**src/rtl/bch_chien_search.sv**
```systemverilog
// Chien-search error locator for binary BCH over GF(2^M).
// Evaluates sigma(x) at alpha^i for i = 0..N-1, one element per clock.
module bch_chien_search #(
  parameter int         M         = 4,
  parameter int         T         = 3,
  parameter logic [M:0] PRIM_POLY = 5'b10011
) (
  input  logic                 clk,
  input  logic                 rst,
  input  logic                 start,
  input  logic [(T+1)*M-1:0]   sigma,
  input  logic [4:0]           degree,
  output logic                 busy,
  output logic                 done,
  output logic [T*M-1:0]       err_pos,
  output logic [T-1:0]         err_valid,
  output logic [(2**M)-2:0]    err_loc_onehot,
  output logic [$clog2(T+1)-1:0] err_count,
  output logic                 fail
);

  localparam int N  = 2**M - 1;
  localparam int CW = $clog2(N+1);

  typedef enum logic [1:0] {
    IDLE,
    SEARCH,
    DONE
  } state_t;

  state_t state_q, state_d;

  logic [M-1:0]  coef_q [T+1];
  logic [M-1:0]  i_q;
  logic [4:0]    deg_q;
  logic [CW-1:0] roots_q;
  logic          ovf_q;
  logic [M-1:0]  s;
  logic [M-1:0]  p;
  logic          root;
  logic          last;

  // Multiply by alpha: shift left, reduce by the primitive polynomial.
  function automatic logic [M-1:0] xtime(input logic [M-1:0] a);
    logic [M-1:0] r;
    r = {a[M-2:0], 1'b0};
    if (a[M-1])
      r = r ^ PRIM_POLY[M-1:0];
    return r;
  endfunction

  function automatic logic [M-1:0] mul_pow(
    input logic [M-1:0] a,
    input int           k
  );
    logic [M-1:0] v;
    v = a;
    for (int n = 0; n < T; n++)
      if (n < k)
        v = xtime(v);
    return v;
  endfunction

  always_comb begin
    s = '0;
    for (int j = 0; j <= T; j++)
      s = s ^ coef_q[j];
  end

  assign root = (s == '0);
  assign last = (i_q == M'(N-1));
  assign p    = (i_q == '0) ? '0 : M'(N - int'(i_q));

  always_ff @(posedge clk or posedge rst) begin
    if (rst)
      state_q <= IDLE;
    else
      state_q <= state_d;
  end

  always_comb begin
    state_d = state_q;
    unique case (state_q)
      IDLE:    if (start) state_d = SEARCH;
      SEARCH:  if (last) state_d = DONE;
      DONE:    state_d = IDLE;
      default: state_d = IDLE;
    endcase
  end

  always_ff @(posedge clk or posedge rst) begin
    if (rst) begin
      for (int j = 0; j <= T; j++)
        coef_q[j] <= '0;
      i_q            <= '0;
      deg_q          <= '0;
      roots_q        <= '0;
      ovf_q          <= 1'b0;
      busy           <= 1'b0;
      done           <= 1'b0;
      err_pos        <= '0;
      err_valid      <= '0;
      err_loc_onehot <= '0;
      err_count      <= '0;
      fail           <= 1'b0;
    end else begin
      done <= 1'b0;
      unique case (state_q)
        IDLE: begin
          if (start) begin
            for (int j = 0; j <= T; j++)
              coef_q[j] <= (j > int'(degree)) ? '0 : sigma[j*M +: M];
            i_q            <= '0;
            deg_q          <= degree;
            roots_q        <= '0;
            ovf_q          <= 1'b0;
            busy           <= 1'b1;
            err_pos        <= '0;
            err_valid      <= '0;
            err_loc_onehot <= '0;
            err_count      <= '0;
            fail           <= 1'b0;
          end
        end
        SEARCH: begin
          i_q <= i_q + 1'b1;
          for (int j = 0; j <= T; j++)
            coef_q[j] <= mul_pow(coef_q[j], j);
          if (root) begin
            err_loc_onehot[p] <= 1'b1;
            roots_q           <= roots_q + 1'b1;
            if (int'(err_count) < T) begin
              err_pos[int'(err_count)*M +: M] <= p;
              err_valid[err_count]            <= 1'b1;
              err_count                       <= err_count + 1'b1;
            end else begin
              ovf_q <= 1'b1;
            end
          end
        end
        DONE: begin
          done <= 1'b1;
          busy <= 1'b0;
          fail <= (int'(deg_q) > T) | ovf_q |
                  (int'(roots_q) != int'(deg_q));
        end
        default: ;
      endcase
    end
  end

endmodule

```
**config.mk**
```make
export PLATFORM = asap7
export DESIGN_NAME = bch_chien_search
export DESIGN_NICKNAME = d
export VERILOG_FILES = /design/src/rtl/bch_chien_search.sv
export SDC_FILE = /design/constraint.sdc
export NUM_CORES = 1
export LEC_CHECK = 0
export CAP_MARGIN = 20
export CELL_PAD_IN_SITES_DETAIL_PLACEMENT = 1
export CELL_PAD_IN_SITES_GLOBAL_PLACEMENT = 1
export CORE_UTILIZATION = 55
export CORNER = BC
export DETAILED_ROUTE_END_ITERATION = 12
export DONT_BUFFER_PORTS = 1
export PLACE_DENSITY = 0.92
export SLEW_MARGIN = 20
export SYNTH_ARGS = -nofsm -noshare
export SYNTH_HDL_FRONTEND = slang
export SYNTH_SLANG_ARGS = --single-unit
```
**constraint.sdc**
```tcl
# times in ps, capacitances in fF
create_clock -name clk -period 420 [get_ports clk]
set_input_delay 0 -clock clk [delete_from_list [all_inputs] [get_ports clk]]
set_output_delay 0 -clock clk [all_outputs]
set_load 10 [all_outputs]
```
==> summary.md <==
| Metric | Value |
|---|---|
| Status | completed |
| HPWL after DPL | 783 um |
| Crit share post-route | 0.690 |
| Via density | 7.29 |
| Maximum clock rate | 3.45 GHz |
| Worst path depth | 7 |
| RSZ-0062 raised after global routing | false |
| CTS tree | built |
| I/O Buffers | 0 |
| Clk Latency, worst-skew pair | 46 ps |
| FF+latch count, synth | 67 |
| CTS HTree Levels | 3 |
| TritonRoute pass-1 iters | 4 |
| Total Routed Length | 1320 um |
| Nets | 508 |
| Starting Density | 0.568 |
| Cells on worst reg2reg path | 7 |
| Tot GR Track Use | 0.122 |
| Per-cell routed wire length | 2.37 um |
| Area Growth Syn to Fin | 20.8% |
| MaxCap Viol Count | 0 |
| Multi-input gate area | 22.2 um2 |
| Post-synth top flop | DFFASRHQNx1 |
| Global route overflow | 0 |
| CP Data Arrival Time | 323 ps |
| Register area | 25.4 um2 |
| Required time worst endpoint | 453 ps |
| Clock Tree Buf Depth | 2 |
| Core ar. | 91.3 um2 |
| Vias in the first global route | 3825 |
| CP Buf/Inv Count | 3 |
| Pwr Density | 24400 nW/um2 |
| Worst setup endpoint | coef_q[6]$_DFFE_PP0P_ |
| CTS Root Cell | BUFx2 |
| Routability cong. | 0.590 |
| CP startpoint | state_q[0]$_DFFE_PP0P_ |
| FFs w/ async S/R, synth | 1.00 |
| Min Tclk post-route | 290 ps |
| Largest net degree at the start of global routing | 68 |
| Final hold violation count | 0 |
| Die area | 137 um2 |
| R2R Path End | coef_q[6]$_DFFE_PP0P_ |
| Biggest cell delay along the critical path | 73 ps |
| CP delay by family, top | simple AND/OR/NAND/NOR gates |
| Post-DRT Antenna Nets | 0 |
| Chip Height | 11.7 um |
| Netlist cell types | 32 |
| DRT iter0 DRCs | 124 |
| Peak supply drop | 6.85 mV |
| WHS | 3.30 ps |
| Syn Inst Count | 346 |
| IO Count | 59 |
| Setup_tns | 0 ps |
| Worst Hold Class | in -> reg |
| Final setup fails | 0 |
| Cell Area, Synth | 51.9 um2 |
| Clock-pin slew on the worst setup and hold paths | 24 ps |
| Routed via count | 4069 |
| Max-slew violation count | 0 |
| Avg Cell Area, Syn | 0.150 um2 |
| Max transition margin | 0.316 |
| DIE WIDTH | 11.7 um |
| Worst-path maximum fanout | 18 |
| R2R Setup Slk | 130 ps |
| Skew final | 4.33 ps |
| Synth warn | 1 |
| Fill count | 721 |
| Critical path's most frequent cell | BUFx2 |
| Post-CTS Setup Bufs | 0 |
| Antenna Cells | 0 |
| Crit. End Element | flop |
| Share of layout cells above drive strength 1 | 0.320 |
| CTS Buf Count | 9 |
| Global-route wire length before repair | 2110 um |
| Sequential element share of the synthesized area | 0.489 |
| Worst slew pin tran | 219 ps |
| Reg-to-Reg Start | state_q[0]$_DFFE_PP0P_ |
| P_leak | 28.6 nW |
| FP Rows | 35 |
| DRC errors left | 0 |
| Cell Chain, Critical Path | INVx1 -> NAND2x1 -> AND3x1 -> BUFx2 -> AO21x1 -> BUFx2 -> OA21x2 |
| Worst path slowest cell | DFFASRHQNx1 |
| CP startpoint kind | flop |
| CP Class | reg -> reg |
| Clock sink total | 67 |
==> how the worst min path moves through the flow <==
stage	from	to	slack (ps)	cells past startpoint
floorplan	sigma[0]	coef_q[12]$_DFFE_PP0P_	3	1
global placement	sigma[3]	coef_q[15]$_DFFE_PP0P_	3	1
detailed placement	sigma[1]	coef_q[13]$_DFFE_PP0P_	3	1
CTS	sigma[9]	coef_q[5]$_DFFE_PP0P_	0.1	5
global route	sigma[9]	coef_q[5]$_DFFE_PP0P_	0.3	5
finish	sigma[9]	coef_q[5]$_DFFE_PP0P_	3	5
==> area by class of cell <==
class | count | share of cell area
clock buffer | 14 | 0.0221
clock inverter | 1 | 0.00116
inverter | 54 | 0.0379
multi-input combinational | 200 | 0.355
sequential | 67 | 0.405
tap | 70 | 0.0326
tie | 67 | 0.0468
timing repair buffer | 85 | 0.0991
==> per-stage QoR <==
step	instance area [um2]	total power [W]	instances	worst slack, ps	util
after floorplan	54.8	0.00122	412	207	-
after global placement	55.1	0.00125	459	168	0.603
after detailed placement	55.1	0.00127	459	159	0.603
after CTS	62.5	0.00150	556	139	0.684
after global routing	62.7	0.00157	558	122	0.686
final	62.7	0.00153	558	130	0.686
==> worst register-to-register path, stage delays in order (launching register included) <==
cell	delay (ps)
DFFASRHQNx1	73
INVx1	47
NAND2x1	72
AND3x1	32
BUFx2	14
AO21x1	11
BUFx2	13
OA21x2	14
==> report_power, final <==
group | switching, W | internal, W
Combinational | 0.000493 | 0.000403
Sequential | 0.000121 | 0.000356
Clock | 0.0000831 | 0.0000729
Total | 0.000698 | 0.000832
==> per-layer routing <==
layer	GRT usage	vias up	share of wire	wire length, um
M1	-	1411	-	-
M2	0.260	2277	0.32	418
M3	0.270	343	0.54	711
M4	0.0359	38	0.12	160
M5	0.0271	0	0.023	30
M6	0	0	0	0
M7	0	-	0	0
==> cells by family after synthesis <==
kind of cell | synth area share
DFF | 0.489
xor gates and xnor gates | 0.0691
other | 0.000843
buffers and inverters | 0.0809
and+or+nand+nor | 0.149
AOI/OAI and AO/OA | 0.210
==> synthesized netlist by cell type (all sizes together) (5+ instances only) <==
cell / count / area, um2
AND5: 5 / 0.583
NOR2: 7 / 0.612
AO21: 27 / 2.36
OAI22: 8 / 1.17
OA211: 7 / 0.816
OAI21: 13 / 1.52
OA21: 14 / 1.43
INV: 54 / 2.36
AO32: 14 / 1.63
BUF: 24 / 1.84
XOR2: 13 / 2.08
OR4: 8 / 0.831
AO222: 6 / 1.05
XNOR2: 9 / 1.50
NAND2: 20 / 1.75
DFFASRHQN: 67 / 25.4
AND3: 11 / 0.962
OR5: 8 / 0.933
OR3: 11 / 0.962
==> state kept, by name, indices dropped and copies added, names as in the netlist, 2 cells and up <==
name	count
err_pos	12
err_valid	3
deg_q	5
err_count	2
coef_q	16
err_loc_onehot	15
i_q	4
roots_q	4
state_q	2
==> cells in the final DEF, fill, tap and decap left out, types with 8 or more instances in the layout <==
cell,n
BUFx2,95
DFFASRHQNx1,67
TIEHIx1,67
INVx1,53
AO21x1,27
NAND2x1,20
OA21x2,14
AO32x1,14
XOR2x2,13
OAI21x1,13
OR3x1,11
AND3x1,11
OAI22x1,8
OR5x1,8
==> repair_timing <==
item                                   in CTS  in global routing
resized for setup                           0                  0
hold buffers                               82                  2
endpoints found under the hold margin      93                  4
(Power assumes the default switching activity.)
